**src/rtl/mini_src_pkg.sv**
```systemverilog
// Shared Mini-SRC datapath constants and helpers.
package mini_src_pkg;

    localparam int unsigned WORD_WIDTH = 32;
    localparam int unsigned NUM_GPR    = 16;
    localparam int unsigned R0_ADDR    = 0;

    // Ceiling log2, usable in constant expressions; clog2(1) = 0.
    function automatic int unsigned clog2(input int unsigned value);
        int unsigned result;
        result = 0;
        for (int unsigned i = 0; i < 32; i++) begin
            if ((64'd1 << i) < 64'(value)) begin
                result = i + 1;
            end
        end
        return result;
    endfunction

endpackage

```
**src/rtl/register_file_if.sv**
```systemverilog
// Write/read port bundle of the general-purpose register file.
interface register_file_if
    import mini_src_pkg::*;
#(
    parameter int unsigned WIDTH = WORD_WIDTH,
    parameter int unsigned DEPTH = NUM_GPR
);
    localparam int unsigned AW = clog2(DEPTH);

    logic             we;
    logic [AW-1:0]    waddr;
    logic [WIDTH-1:0] wdata;
    logic [AW-1:0]    raddr_a;
    logic [AW-1:0]    raddr_b;
    logic             ba;
    logic [WIDTH-1:0] rdata_a;
    logic [WIDTH-1:0] rdata_b;
    logic [DEPTH-1:0] valid;

    modport master (
        output we, waddr, wdata, raddr_a, raddr_b, ba,
        input  rdata_a, rdata_b, valid
    );

    modport slave (
        input  we, waddr, wdata, raddr_a, raddr_b, ba,
        output rdata_a, rdata_b, valid
    );

endinterface

```
**src/rtl/register_n.sv**
```systemverilog
// Single WIDTH-bit register with async active-low clear, write enable and
// a "written since clear" flag.
module register_n #(
    parameter int unsigned WIDTH = 32
) (
    input  logic             clk,
    input  logic             clr,
    input  logic             en,
    input  logic [WIDTH-1:0] d,
    output logic [WIDTH-1:0] q,
    output logic             valid
);

    logic [WIDTH-1:0] data_q;
    logic             valid_q;

    // Clear dominates; a write loads data and marks the register as written.
    always_ff @(posedge clk or negedge clr) begin
        if (!clr) begin
            data_q  <= '0;
            valid_q <= 1'b0;
        end else if (en) begin
            data_q  <= d;
            valid_q <= 1'b1;
        end
    end

    assign q     = data_q;
    assign valid = valid_q;

endmodule

```
**src/rtl/register_file.sv**
```systemverilog
// DEPTH x WIDTH register file: one synchronous write port, two combinational
// read ports with optional write-through bypass and R0 base-address zeroing.
module register_file
    import mini_src_pkg::*;
#(
    parameter int unsigned WIDTH   = WORD_WIDTH,
    parameter int unsigned DEPTH   = NUM_GPR,
    parameter bit          BYPASS  = 1'b1,
    parameter bit          ZERO_R0 = 1'b1
) (
    input logic            clk,
    input logic            clr,
    register_file_if.slave bus
);

    localparam int unsigned AW = clog2(DEPTH);
    localparam logic [AW-1:0] R0 = AW'(R0_ADDR);

    if (DEPTH < 2 || (DEPTH & (DEPTH - 1)) != 0) begin : g_bad_depth
        $error("register_file: DEPTH must be a power of two and at least 2");
    end

    logic [DEPTH-1:0] wen;
    logic [WIDTH-1:0] regs [DEPTH];
    logic [DEPTH-1:0] valid_bits;
    logic [WIDTH-1:0] rd_a;
    logic [WIDTH-1:0] rd_b;

    // One-hot write decode; clear is applied inside each register.
    always_comb begin
        wen = '0;
        if (bus.we) begin
            wen[bus.waddr] = 1'b1;
        end
    end

    for (genvar i = 0; i < DEPTH; i++) begin : g_reg
        register_n #(
            .WIDTH (WIDTH)
        ) u_reg (
            .clk   (clk),
            .clr   (clr),
            .en    (wen[i]),
            .d     (bus.wdata),
            .q     (regs[i]),
            .valid (valid_bits[i])
        );
    end

    // Port A: clear, then R0 gate, then bypass, then stored value.
    always_comb begin
        rd_a = regs[bus.raddr_a];
        if (!clr) begin
            rd_a = '0;
        end else if (ZERO_R0 && bus.ba && (bus.raddr_a == R0)) begin
            rd_a = '0;
        end else if (BYPASS && bus.we && (bus.waddr == bus.raddr_a)) begin
            rd_a = bus.wdata;
        end
    end

    // Port B: same priority as port A, fully independent.
    always_comb begin
        rd_b = regs[bus.raddr_b];
        if (!clr) begin
            rd_b = '0;
        end else if (ZERO_R0 && bus.ba && (bus.raddr_b == R0)) begin
            rd_b = '0;
        end else if (BYPASS && bus.we && (bus.waddr == bus.raddr_b)) begin
            rd_b = bus.wdata;
        end
    end

    assign bus.rdata_a = rd_a;
    assign bus.rdata_b = rd_b;
    assign bus.valid   = valid_bits;

endmodule

```
**src/flat_wrapper.sv**
```systemverilog
// flat-port wrapper written by rule: the top's interface ports become plain ports
module register_file_flat import mini_src_pkg::*;
#(
    parameter int unsigned WIDTH   = WORD_WIDTH,
    parameter int unsigned DEPTH   = NUM_GPR,
    parameter bit          BYPASS  = 1'b1,
    parameter bit          ZERO_R0 = 1'b1
)
  (clk, clr, bus_we, bus_waddr, bus_wdata, bus_raddr_a, bus_raddr_b, bus_ba, bus_rdata_a, bus_rdata_b, bus_valid);
  register_file_if #(.WIDTH(WIDTH), .DEPTH(DEPTH)) bus_i ();
  input logic clk;
  input logic clr;
  input wire logic [$bits(bus_i.we)-1:0] bus_we;
  input wire logic [$bits(bus_i.waddr)-1:0] bus_waddr;
  input wire logic [$bits(bus_i.wdata)-1:0] bus_wdata;
  input wire logic [$bits(bus_i.raddr_a)-1:0] bus_raddr_a;
  input wire logic [$bits(bus_i.raddr_b)-1:0] bus_raddr_b;
  input wire logic [$bits(bus_i.ba)-1:0] bus_ba;
  output wire logic [$bits(bus_i.rdata_a)-1:0] bus_rdata_a;
  output wire logic [$bits(bus_i.rdata_b)-1:0] bus_rdata_b;
  output wire logic [$bits(bus_i.valid)-1:0] bus_valid;
  assign bus_i.we = bus_we;
  assign bus_i.waddr = bus_waddr;
  assign bus_i.wdata = bus_wdata;
  assign bus_i.raddr_a = bus_raddr_a;
  assign bus_i.raddr_b = bus_raddr_b;
  assign bus_i.ba = bus_ba;
  assign bus_rdata_a = bus_i.rdata_a;
  assign bus_rdata_b = bus_i.rdata_b;
  assign bus_valid = bus_i.valid;
  register_file #(.WIDTH(WIDTH), .DEPTH(DEPTH), .BYPASS(BYPASS), .ZERO_R0(ZERO_R0)) u_core (.clk(clk), .clr(clr), .bus(bus_i));
endmodule
```
**config.mk**
```make
export PLATFORM = asap7
export DESIGN_NAME = register_file_flat
export DESIGN_NICKNAME = d
export VERILOG_FILES = /design/src/rtl/mini_src_pkg.sv /design/src/rtl/register_file_if.sv /design/src/rtl/register_n.sv /design/src/rtl/register_file.sv /design/src/flat_wrapper.sv
export SDC_FILE = /design/constraint.sdc
export NUM_CORES = 1
export LEC_CHECK = 0
export BUFFER_PORTS_ARGS = -buffer_cell BUFx4_ASAP7_75t_R
export CORE_MARGIN = 2
export CORE_UTILIZATION = 57
export CORNER = TC
export CTS_CLUSTER_DIAMETER = 10
export CTS_CLUSTER_SIZE = 40
export DETAILED_ROUTE_END_ITERATION = 10
export PLACE_DENSITY = 0.82
export SKIP_CTS_REPAIR_TIMING = 1
export SYNTH_ARGS = -nofsm -noshare
export SYNTH_HDL_FRONTEND = slang
export SYNTH_SLANG_ARGS = --single-unit
```
**constraint.sdc**
```tcl
# times in ps, capacitances in fF
create_clock -name clk -period 200 [get_ports clk]
set_input_delay 10 -clock clk [delete_from_list [all_inputs] [get_ports clk]]
set_output_delay 10 -clock clk [all_outputs]
set_load 5 [all_outputs]
```
# After elaboration in Yosys (flattened, before gate mapping)
# Cells that the tools add are included.
word_totals:
  inputBits: 48
  word_cells: 62
  output_inout_bits: 80
  register_bits: 528
op_classes:
  eq_ne: 2
  mux: 15
  reduce_logical: 7
  bitwise_logic: 2
  n_lt_le_gt_ge: 4
ops:
  columns: ["cell", "count"]
  rows:
  - ["$mux W32", 10]
  - ["$bmux W32 S4", 2]
  - ["$mux W16", 1]
  - ["$ge A5 B5 Y1 const B", 2]
  - ["$not A4 Y5", 2]
  - ["$eq A4 B4 Y1", 2]
  - ["$logic_not A4 Y1", 2]
  - ["$logic_and A1 B1 Y1", 5]
  - ["$lt A4 B5 Y1 const B", 1]
  - ["$demux W1 S4", 1]
  - ["$ge A4 B1 Y1 const B", 1]
  - ["$mux W1", 1]

# Longest topological paths before layout
# Gate-level depths: netlist of run 1.
depth:
  word_depth: 7
  depth_mapped: 8

# Hierarchy
# From an unflattened synthesis of run 1, not the netlist that was laid out.
unflattened:
  cells_unflattened: 4087
  hier_area_um2: 514.003
modules_own_cells:
  columns: ["mod", "area_each_um2", "seq_area_each_um2", "instances", "cells_each"]
  rows:
  - ["register_n", 20.587, 12.510, 16, 139]
  - ["register_file", 184.612, 0.000, 1, 1863]

# Worst setup path after synthesis of run 1
# No wires, ideal clock.
synth_path:
  kind: "input-to-output"
  from: "input port bus_raddr_b[0]"
  to: "output port bus_rdata_b[24]"
  path_stages: 8
  arrival_time_ps: 223.6
  path_slack_ps: -33.6
  path_cell_list: "BUFx6f > BUFx12f > BUFx12f > NAND2x1 > OA211x2 > OR3x1 > AO221x1 > OA211x2"
synth_via:
  elab_chain_cells: 7
  elab_cells_between_ends: 11
  classes_between: "eq/ne: 1; mux: 6; bitwise: 1; reduce/logical: 3"
synth_rtl:
  columns: ["item", "line_no", "source"]
  rows:
  - ["from (decl)", "flat_wrapper.sv:17", "input wire logic [$bits(bus_i.raddr_b)-1:0] bus_raddr_b;"]
  - ["$not A4 Y5 (implied by the code)", "register_file.sv:64", "rd_b = regs[bus.raddr_b];"]
  - ["$bmux W32 S4", "register_file.sv:64", null]
  - ["$mux W32 (implied by the code) (2 in a row)", "register_file.sv:64", null]
  - ["$mux W32", "register_file.sv:69", "end else if (BYPASS && bus.we && (bus.waddr == bus.raddr_b)) begin"]
  - ["$mux W32 (*)", "register_file.sv:67", "end else if (ZERO_R0 && bus.ba && (bus.raddr_b == R0)) begin"]
  - ["$mux W32 (*)", "register_file.sv:65", "if (!clr) begin"]
  - ["to (decl)", "flat_wrapper.sv:20", "output wire logic [$bits(bus_i.rdata_b)-1:0] bus_rdata_b;"]
# Every way passes the cells marked *; elsewhere a longest branch is shown, timed or not. The select of a mux whose other input is x is not followed.

# Final worst setup path of run 1
layout_path:
  from: "register u_core.g_reg[13].u_reg.data_q[8]"
  to: "output port bus_rdata_b[8]"
layout_via:
  elab_chain_cells: 6
layout_rtl:
  columns: ["item", "line_no", "source"]
  rows:
  - ["from (decl)", "register_n.sv:14", "logic [WIDTH-1:0] data_q;"]
  - ["from (signal assigned)", "register_n.sv:20", "data_q <= '0;"]
  - ["from (signal assigned)", "register_n.sv:23", "data_q <= d;"]
  - ["$bmux W32 S4", "register_file.sv:64", null]
  - ["$mux W32 (implied by the code) (2 in a row)", "register_file.sv:64", null]
  - ["$mux W32", "register_file.sv:69", null]
  - ["$mux W32", "register_file.sv:67", null]
  - ["$mux W32", "register_file.sv:65", null]
# No other way between the ends. The select of a mux whose other input is x is not followed.

==> flow_summary.yaml, run 1 <==
clock_tree:
  cts_tree: "built"
  clk_path_buf_depth: 3
  htreeDepth: 1
  path_clk_slew_ps: 23
  cts_num_sinks: 528
  cts_buffers: 30
  cts_root_buf: "BUFx8"
  insertion_delay_ps: 110
floorplanning:
  die_x_um: 33.2
  die_h_um: 33.2
  fp.dieArea_sq_um: 1100
  core_sq_um: 841
  ios: 128
  rows: 107
  start_util_pct: 57.8
finish:
  drive_gt1_share_pct: 37.1
  final_cell_mix: "682 x AO21x1, 642 x BUFx3, 528 x DFFASRHQNx1, 528 x TIEHIx1, 516 x NOR2x1"
  n_antenna_cell: 0
  mostFrequentLayoutCell: "AO21x1"
  fill_cells: 3887
  area_growth_pct: 25.5
  nets: 4927
grt:
  grt_max_degree: 111
  grt_pass1_wl_mm: 20.6
  overflow: 0
  track_usage_pct: 14.6
  grt_pass1_vias: 35500
yosys:
  yosysWarnings: 1
  ys_ff_latch: 528
  avgSynthCellArea_sq_um: 0.133
  yosysUniqueCellTypes: 30
  seq_area_frac_synth_pct: 41.2
  synth_cells: 3649
  syn_area_sq_um: 486
drt:
  via_count: 41600
  drc: 0
  drt-pass1-iter-count: 5
  drt_iter0_drc: 1514
  drt_wl_total_mm: 14.3
  viasPerCell: 8.04
  wl_per_cell_um: 2.77
  ant_nets: 0
outcome:
  violations: "negative hold slack, negative setup slack"
  status: "finished, violations left"
place:
  globalplace.congestion: 0.618
  io_buffer_count: 127
  hpwl_mm: 9.55
  dp_slack_ps: -97.4
setup_path:
  r2r-start: "u_core.g_reg[15].u_reg.q[29]"
  crit_type: "register to primary output"
  worstPathArrival_ps: 364
  rr_worst_depth: 5
  crit_path_start_kind: "register"
  worstSetupEndpointType: "primary output"
  required_ps: 190
  rrSetupSlack_ps: 14
  r2r_end: "u_core.g_reg[15].u_reg.q[29]"
  cp_max_fo: 3
min_path:
  worstHoldStart: "bus_wdata[4]"
  hold_end: "u_core.g_reg[11].u_reg.q[4]"
  hold_path_class: "primary input to register"
  whs_path_depth: 4
sta:
  finalHoldViolations: 1
  fin_ws_ps: -174
  setup_violations: 80
  maxClockFrequency_ghz: 2.68
  tightest_slew_ps: 271
  hold_slack_ps: -0.263
  clock_skew_ps: 0
  slew_violations: 0
  slew_headroom_pct: 15.2
  min_period_ps: 374
  rsz0062_at_grt: "yes"
  post-route-period-util_pct: 187
pwr:
  powerDensity_nw_per_um2: 19500
  vdd_drop_max_mv: 15.5
  p_leak_uw: 0.451
job:
  maxCapViolCount: 0
stage by stage:
stage | setup TNS, ps | cells | total power [uW] | cell area (sq um) | utilization [%]
2_1_floorplan | -1778 | 4176 | 7430 | 511 | -
6_report | -10466 | 5171 | 11900 | 610 | 72.5
3_5_place_dp | -19048 | 4937 | 9070 | 578 | 68.7
3_3_place_gp | -17896 | 4937 | 9000 | 578 | 68.7
4_1_cts | -11447 | 4993 | 11600 | 593 | 70.5
5_1_grt | -11150 | 5171 | 12200 | 610 | 72.5
kinds of logic after synthesis:
family,share of synthesized area (%)
compound gates,27.9
simple gates,21.8
buf+inv,8.89
flops,41.2
xor+xnor,0.264
other cells,0.00900
area by class of cell:
cell class	count	area, sq um	area share (%)
clock buffers	33	9.89	1.62
clock inverters	23	5.25	0.861
inverters	254	11.4	1.87
multi-input cells	2465	243	39.9
flip-flops and latches	528	200	32.8
well taps	268	7.81	1.28
tie cells	528	23.1	3.79
repair buffers	1072	109	17.9
per-layer routing:
| layer | track usage [%] | routed length, um | vias up |
|---|---|---|---|
| M1 | - | - | 14400 |
| M2 | 34.3 | 3940 | 22200 |
| M3 | 30.1 | 6970 | 4557 |
| M4 | 4.47 | 3000 | 381 |
| M5 | 2.28 | 385 | 22 |
| M6 | 0 | 24 | 0 |
| M7 | 0 | 0 | - |
state kept, by name (all words and copies together), names as in the netlist:
signal,cells
u_core.g.u_reg.q,512
u_core.g.u_reg.valid,16
synth_stat cells:
| master | n | share of area, % |
|---|---|---|
| AO21x1 | 682 | 12 |
| DFFASRHQNx1 | 528 | 41 |
| NOR2x1 | 516 | 9.3 |
| OA211x2 | 374 | 9.0 |
| BUFx2 | 348 | 5.2 |
| NAND2x1 | 311 | 5.6 |
| INVx1 | 253 | 2.3 |
| AND2x2 | 186 | 3.3 |
| OR3x1 | 66 | 1.2 |
| OR4x1 | 65 | 1.4 |
| AOI221x1 | 64 | 2.7 |
| AOI211x1 | 42 | 1.5 |
| BUFx3 | 38 | 0.68 |
| OR2x2 | 38 | 0.68 |
| OA21x2 | 33 | 0.69 |
| AO221x1 | 32 | 0.96 |
| AO32x1 | 32 | 0.77 |
| AND3x1 | 11 | 0.20 |
| BUFx12f | 11 | 0.59 |
| XNOR2x2 | 4 | 0.13 |
| XOR2x2 | 4 | 0.13 |
| BUFx4f | 2 | 0.048 |
| BUFx6f | 2 | 0.060 |
| AND2x4 | 1 | 0.030 |
| AND5x1 | 1 | 0.024 |
| INVx2 | 1 | 0.012 |
| NAND2x2 | 1 | 0.030 |
| NOR3x1 | 1 | 0.033 |
| OR5x1 | 1 | 0.024 |
| TIEHIx1 | 1 | 0.0090 |
worst max path at each step:
| stage | startpoint | to | slack (ps) | cells after the start |
|---|---|---|---|---|
| global route | u_core.g_reg[13].u_reg.q[8] | bus_rdata_b[8] | -180 | 6 |
| CTS | u_core.g_reg[13].u_reg.q[8] | bus_rdata_b[8] | -183 | 6 |
| detailed placement | bus_raddr_a[0] | bus_rdata_a[11] | -97 | 8 |
| finish | u_core.g_reg[13].u_reg.q[8] | bus_rdata_b[8] | -174 | 6 |
| floorplan | bus_raddr_b[0] | bus_rdata_b[24] | -28 | 8 |
| global placement | bus_raddr_b[0] | bus_rdata_b[8] | -94 | 9 |
critical path: stages, from the launching register on:
cell	delay [ps]
DFFASRHQNx1	74
NAND2x1	13
OA211x2	37
OR3x1	29
AO221x1	37
OA211x2	40
BUFx6f	21
power breakdown:
part           internal, uW  leakage (uW)  total [uW]  switching (uW)
clock                  1180        0.0209        2560            1380
combinational          2900         0.336        4880            1980
sequential             3770        0.0936        4460             694
No activity file was read; power rests on OpenSTA's default activity.
==> inputs of run 2 (changes only) <==
--- a/config.mk
+++ b/config.mk
@@ -6,7 +6,7 @@
 export NUM_CORES = 1
 export LEC_CHECK = 0
 export BUFFER_PORTS_ARGS = -buffer_cell BUFx4_ASAP7_75t_R
-export CORE_MARGIN = 2
+export CORE_MARGIN = 1
 export CORE_UTILIZATION = 57
 export CORNER = TC
 export CTS_CLUSTER_DIAMETER = 10
==> run 2 against run 1 <==
  * The flow finishes with violations (negative setup slack)
  * Non-clock buffer count is 17 higher
  * Combinational power hardly changed
  * Via count is 0.41% higher
==> flow_summary.yaml, run 2 (synthesized netlist as in run 1, its figures left out) <==
outcome:
  status: "finished, violations left"
  violations: "negative setup slack"
floorplanning:
  die_h_um: 31.2
  start_util_pct: 57.7
  core_sq_um: 842
  ios: 128
  fp.dieArea_sq_um: 974
  die_x_um: 31.2
  rows: 107
pwr:
  internal_power_uw: 7790
  switching_share_pct: 34.4
  fin_total_pwr_uw: 11900
  p_leak_uw: 0.454
  vdd_drop_max_mv: 10.9
  clockPowerShare_pct: 21.2
  p_sw_uw: 4080
  powerDensity_nw_per_um2: 19400
  comb_power_share_pct: 41.3
  pwr-share-seq_pct: 37.5
clock_tree:
  cts_buffers: 29
  clk_path_buf_depth: 3
  htreeDepth: 1
  cts_root_buf: "BUFx8"
  insertion_delay_ps: 107
  path_clk_slew_ps: 22
  cts_tree: "built"
  cts_num_sinks: 528
sta:
  setup_violations: 81
  post-route-period-util_pct: 185
  maxClockFrequency_ghz: 2.70
  finalHoldViolations: 0
  tns_ps: -10423
  clock_skew_ps: 0
  fin_ws_ps: -170
  rsz0062_at_grt: "yes"
  tightest_slew_ps: 264
  min_period_ps: 370
  hold_slack_ps: 1.74
  slew_headroom_pct: 17.6
  slew_violations: 0
drt:
  drt_wl_total_mm: 14.2
  wl_m3_mm: 6.99
  wl_per_cell_um: 2.74
  drt-m2-wl_mm: 3.82
  drc: 0
  routed-wl-m4_mm: 2.97
  via_count: 41700
  drt-pass1-iter-count: 5
  ant_nets: 0
  drt_iter0_drc: 1481
  viasPerCell: 8.05
min_path:
  hold_path_class: "primary input to register"
setup_path:
  required_ps: 190
  crit_path_start_kind: "register"
  r2r_end: "u_core.g_reg[15].u_reg.valid"
  setup.worst_path.start: "u_core.g_reg[9].u_reg.q[12]"
  cp_max_fo: 3
  worstSetupEndpointType: "primary output"
  crit_path_end: "bus_rdata_a[12]"
  rrSetupSlack_ps: -2
  r2r-start: "u_core.g_reg[15].u_reg.valid"
  worstPathArrival_ps: 360
  rr_worst_depth: 8
  crit_type: "register to primary output"
finish:
  area_growth_pct: 26.0
  finalCoreUtilization_pct: 72.7
  n_antenna_cell: 0
  final_cell_mix: "682 x AO21x1, 664 x BUFx3, 528 x DFFASRHQNx1, 528 x TIEHIx1, 516 x NOR2x1"
  largest_register_ffs: 512
  mostFrequentLayoutCell: "AO21x1"
  nets: 4943
  drive_gt1_share_pct: 37.3
grt:
  overflow: 0
  grt_pass1_wl_mm: 20.4
  track_usage_pct: 16.7
  grt_max_degree: 160
  grt_pass1_vias: 35800
place:
  io_buffer_count: 127
  dp_slack_ps: -92.2
  globalplace.congestion: 0.611
  hpwl_mm: 9.34
job:
  maxCapViolCount: 0
run 2: cell types whose count changed in the layout (fill, tap and decap cells not counted), moves of 3 or more:
cell | before | now
BUFx3 | 642 | 664
BUFx6f | 229 | 218
BUFx2 | 137 | 142
INVx5 | 4 | 1
INVx13 | 6 | 3
CKINVDCx14 | 0 | 4
run 2: how the worst min path moves through the flow:
stage,start,to,slack [ps],cells past startpoint
6_report,bus_wdata[4],u_core.g_reg[0].u_reg.q[4],2,4
5_1_grt,bus_wdata[4],u_core.g_reg[0].u_reg.q[4],0.8,4
4_1_cts,clr,u_core.g_reg[4].u_reg.q[2],-85,2
3_5_place_dp,clr,u_core.g_reg[8].u_reg.q[31],31,2
3_3_place_gp,clr,u_core.g_reg[8].u_reg.q[31],31,2
2_1_floorplan,clr,u_core.g_reg[0].u_reg.q[0],-11,0
run 2: critical path, cell delays in order (launching register included):
cell         delay, ps
DFFASRHQNx1         72
NAND2x1             12
OA211x2             39
OA21x2              25
OR4x1               36
AO32x2              42
BUFx6f              23
run 2: metal layers:
layer  share of wire, %  track usage (%)  up-vias
M7                    0                0        -
M2                   27             39.5    22200
M5                  2.8             2.77        8
M6                0.056                0        0
M3                   49             34.7     4708
M4                   21             4.59      397
M1                    -                -    14400
run 2: power groups by stage:
stage | registers (uW) | clock network [uW] | logic [uW]
after global placement | 4490 | 0 | 4520
after CTS | 4440 | 2500 | 4620
after detailed placement | 4490 | 0 | 4600
final | 4450 | 2520 | 4900
after floorplan | 4520 | 0 | 2900
after global routing | 4490 | 2590 | 5070
run 2: per-stage QoR:
step,area [sq um],instances
floorplan,511,4176
global placement,579,4950
detailed placement,579,4950
CTS,595,5003
global route,612,5185
finish,612,5185
run 2: cell type report:
cell class / count / area, sq um
clock buffer: 30 / 8.94
clock inverter: 23 / 7.16
fill: 3949 / 230
inverter: 254 / 11.4
multi-input combinational: 2465 / 243
sequential: 528 / 200
tap: 268 / 7.81
tie: 528 / 23.1
timing repair buffer: 1089 / 111
==> inputs of run 3 (changes only) <==
--- a/config.mk
+++ b/config.mk
@@ -12,6 +12,7 @@
 export CTS_CLUSTER_DIAMETER = 10
 export CTS_CLUSTER_SIZE = 40
 export DETAILED_ROUTE_END_ITERATION = 10
+export HOLD_SLACK_MARGIN = 6.0
 export PLACE_DENSITY = 0.82
 export SKIP_CTS_REPAIR_TIMING = 1
 export SYNTH_ARGS = -nofsm -noshare
==> run 3 against run 2 <==
  * The run still ends with negative setup slack unresolved
  * Die area did not move
  * Register-to-register slack barely moved
  * Routed wire length barely moved
  * First-iteration DRC count fell by 0.27%
  * Clock skew did not move
  * Final cell count rose by 0.14%
  * Design area barely moved
  * Non-clock buffer count rose by 7
  * Critical endpoint is now bus_rdata_a[31]
  * Largest power group unchanged
==> flow_summary.yaml, run 3 (synthesized netlist as in run 1, its figures left out) <==
grt:
  grt_max_degree: 160
  overflow: 0
  grt_pass1_wl_mm: 20.4
  grt_pass1_vias: 35800
  track_usage_pct: 16.7
place:
  dpl-instance-area_sq_um: 579
  io_buffer_count: 127
  globalplace.congestion: 0.611
  dp_cells: 4950
  hpwl_mm: 9.34
  dp_slack_ps: -92.2
outcome:
  violations: "negative setup slack"
  status: "finished, violations left"
finish:
  finalCoreUtilization_pct: 72.8
  largest_register_ffs: 512
  n_antenna_cell: 0
  fill_cells: 3945
  final_cells: 5192
  nets: 4950
  drive_gt1_share_pct: 37.3
  final_area_sq_um: 613
  area_growth_pct: 26.1
  final_cell_mix: "682 x AO21x1, 664 x BUFx3, 528 x DFFASRHQNx1, 528 x TIEHIx1, 516 x NOR2x1"
  mostFrequentLayoutCell: "AO21x1"
setup_path:
  worstPathArrival_ps: 362
  rr_worst_depth: 8
  cp_slowest_cell: "DFFASRHQNx1"
  rrSetupSlack_ps: -2
  slowest_delay_ps: 74
  crit_type: "register to primary output"
  cp_max_fo: 3
  r2r-start: "u_core.g_reg[15].u_reg.valid"
  crit_path_start_kind: "register"
  r2r_end: "u_core.g_reg[15].u_reg.valid"
  required_ps: 190
  worstSetupEndpointType: "primary output"
  path_cells: "NAND2x1 -> OA211x2 -> OA21x2 -> OR4x1 -> AO32x2 -> BUFx6f"
pwr:
  fin_total_pwr_uw: 11900
  vdd_drop_max_mv: 10.9
  p_leak_uw: 0.454
  powerDensity_nw_per_um2: 19400
floorplanning:
  start_util_pct: 57.7
  ios: 128
  core_sq_um: 842
  fp.dieArea_sq_um: 974
  rows: 107
  die_x_um: 31.2
  die_h_um: 31.2
clock_tree:
  cts_tree: "built"
  cts_root_buf: "BUFx8"
  path_clk_slew_ps: 21
  clk_path_buf_depth: 3
  htreeDepth: 1
  cts_num_sinks: 528
  cts_buffers: 29
  insertion_delay_ps: 106
sta:
  rsz0062_at_grt: "yes"
  finalHoldViolations: 0
  post-route-period-util_pct: 186
  slew_violations: 0
  maxClockFrequency_ghz: 2.69
  tightest_slew_ps: 262
  slew_headroom_pct: 18.0
  fin_ws_ps: -172
  min_period_ps: 372
  clock_skew_ps: 0
  setup_violations: 81
min_path:
  worstHoldStart: "bus_wdata[25]"
  hold_path_class: "primary input to register"
  hold_end: "u_core.g_reg[10].u_reg.q[25]"
  whs_path_depth: 5
drt:
  drc: 0
  drt_iter0_drc: 1477
  drt_wl_total_mm: 14.2
  wl_per_cell_um: 2.73
  via_count: 41800
  drt-pass1-iter-count: 6
  ant_nets: 0
  viasPerCell: 8.04
job:
  maxCapViolCount: 0
run 3: cell count changes in the layout (fill, tap and decap cells not counted), sizes merged:
cell  before   now
BUF     1119  1126
run 3: critical path, delay by kind of cell (launching register included):
kind | cells | cell delay [ps]
AO/OA/AOI/OAI | 3 | 103
buffers and inverters | 1 | 22
flip-flops | 1 | 74
AND/OR/NAND/NOR | 2 | 58
run 3: area by class of cell:
type | instances | area [sq um] | area share (%)
timing repair buffer | 1096 | 111 | 18.1
sequential | 528 | 200 | 32.7
clock inverter | 23 | 7.16 | 1.17
multi-input combinational | 2465 | 243 | 39.7
inverter | 254 | 11.4 | 1.86
tap | 268 | 7.81 | 1.28
tie | 528 | 23.1 | 3.77
clock buffer | 30 | 8.94 | 1.46
run 3: worst max-delay path by stage:
stage / endpoint / cells after the start / from / slack (ps)
final: bus_rdata_a[31] / 6 / u_core.g_reg[13].u_reg.q[31] / -172
after CTS: bus_rdata_a[12] / 6 / u_core.g_reg[13].u_reg.q[12] / -179
after global routing: bus_rdata_b[7] / 6 / u_core.g_reg[13].u_reg.q[7] / -178
after global placement: bus_rdata_a[21] / 8 / bus_raddr_a[0] / -91
after detailed placement: bus_rdata_a[21] / 8 / bus_raddr_a[0] / -92
after floorplan: bus_rdata_b[24] / 8 / bus_raddr_b[0] / -28
run 3: power by group:
group	leakage, uW	internal [uW]	switching [uW]
logic	0.340	2920	1990
clock network	0.0204	1100	1420
registers	0.0936	3770	680
run 3: through the flow:
stage / hold slack, ps / TNS [ps]
finish: 6.50 / -10434
global route: 5.57 / -11119
CTS: -85.2 / -11406
detailed placement: 30.8 / -22608
global placement: 30.8 / -20957
floorplan: -11.2 / -1778
run 3: per-layer routing:
metal,wire (um),vias to the layer above,global-route usage [%],share of wire [%]
M7,0,-,0,0
M1,-,14400,-,-
M5,401,6,2.77,2.8
M4,2970,365,4.59,21
M2,3820,22200,39.5,27
M3,6990,4712,34.7,49
M6,10,0,0,0.070
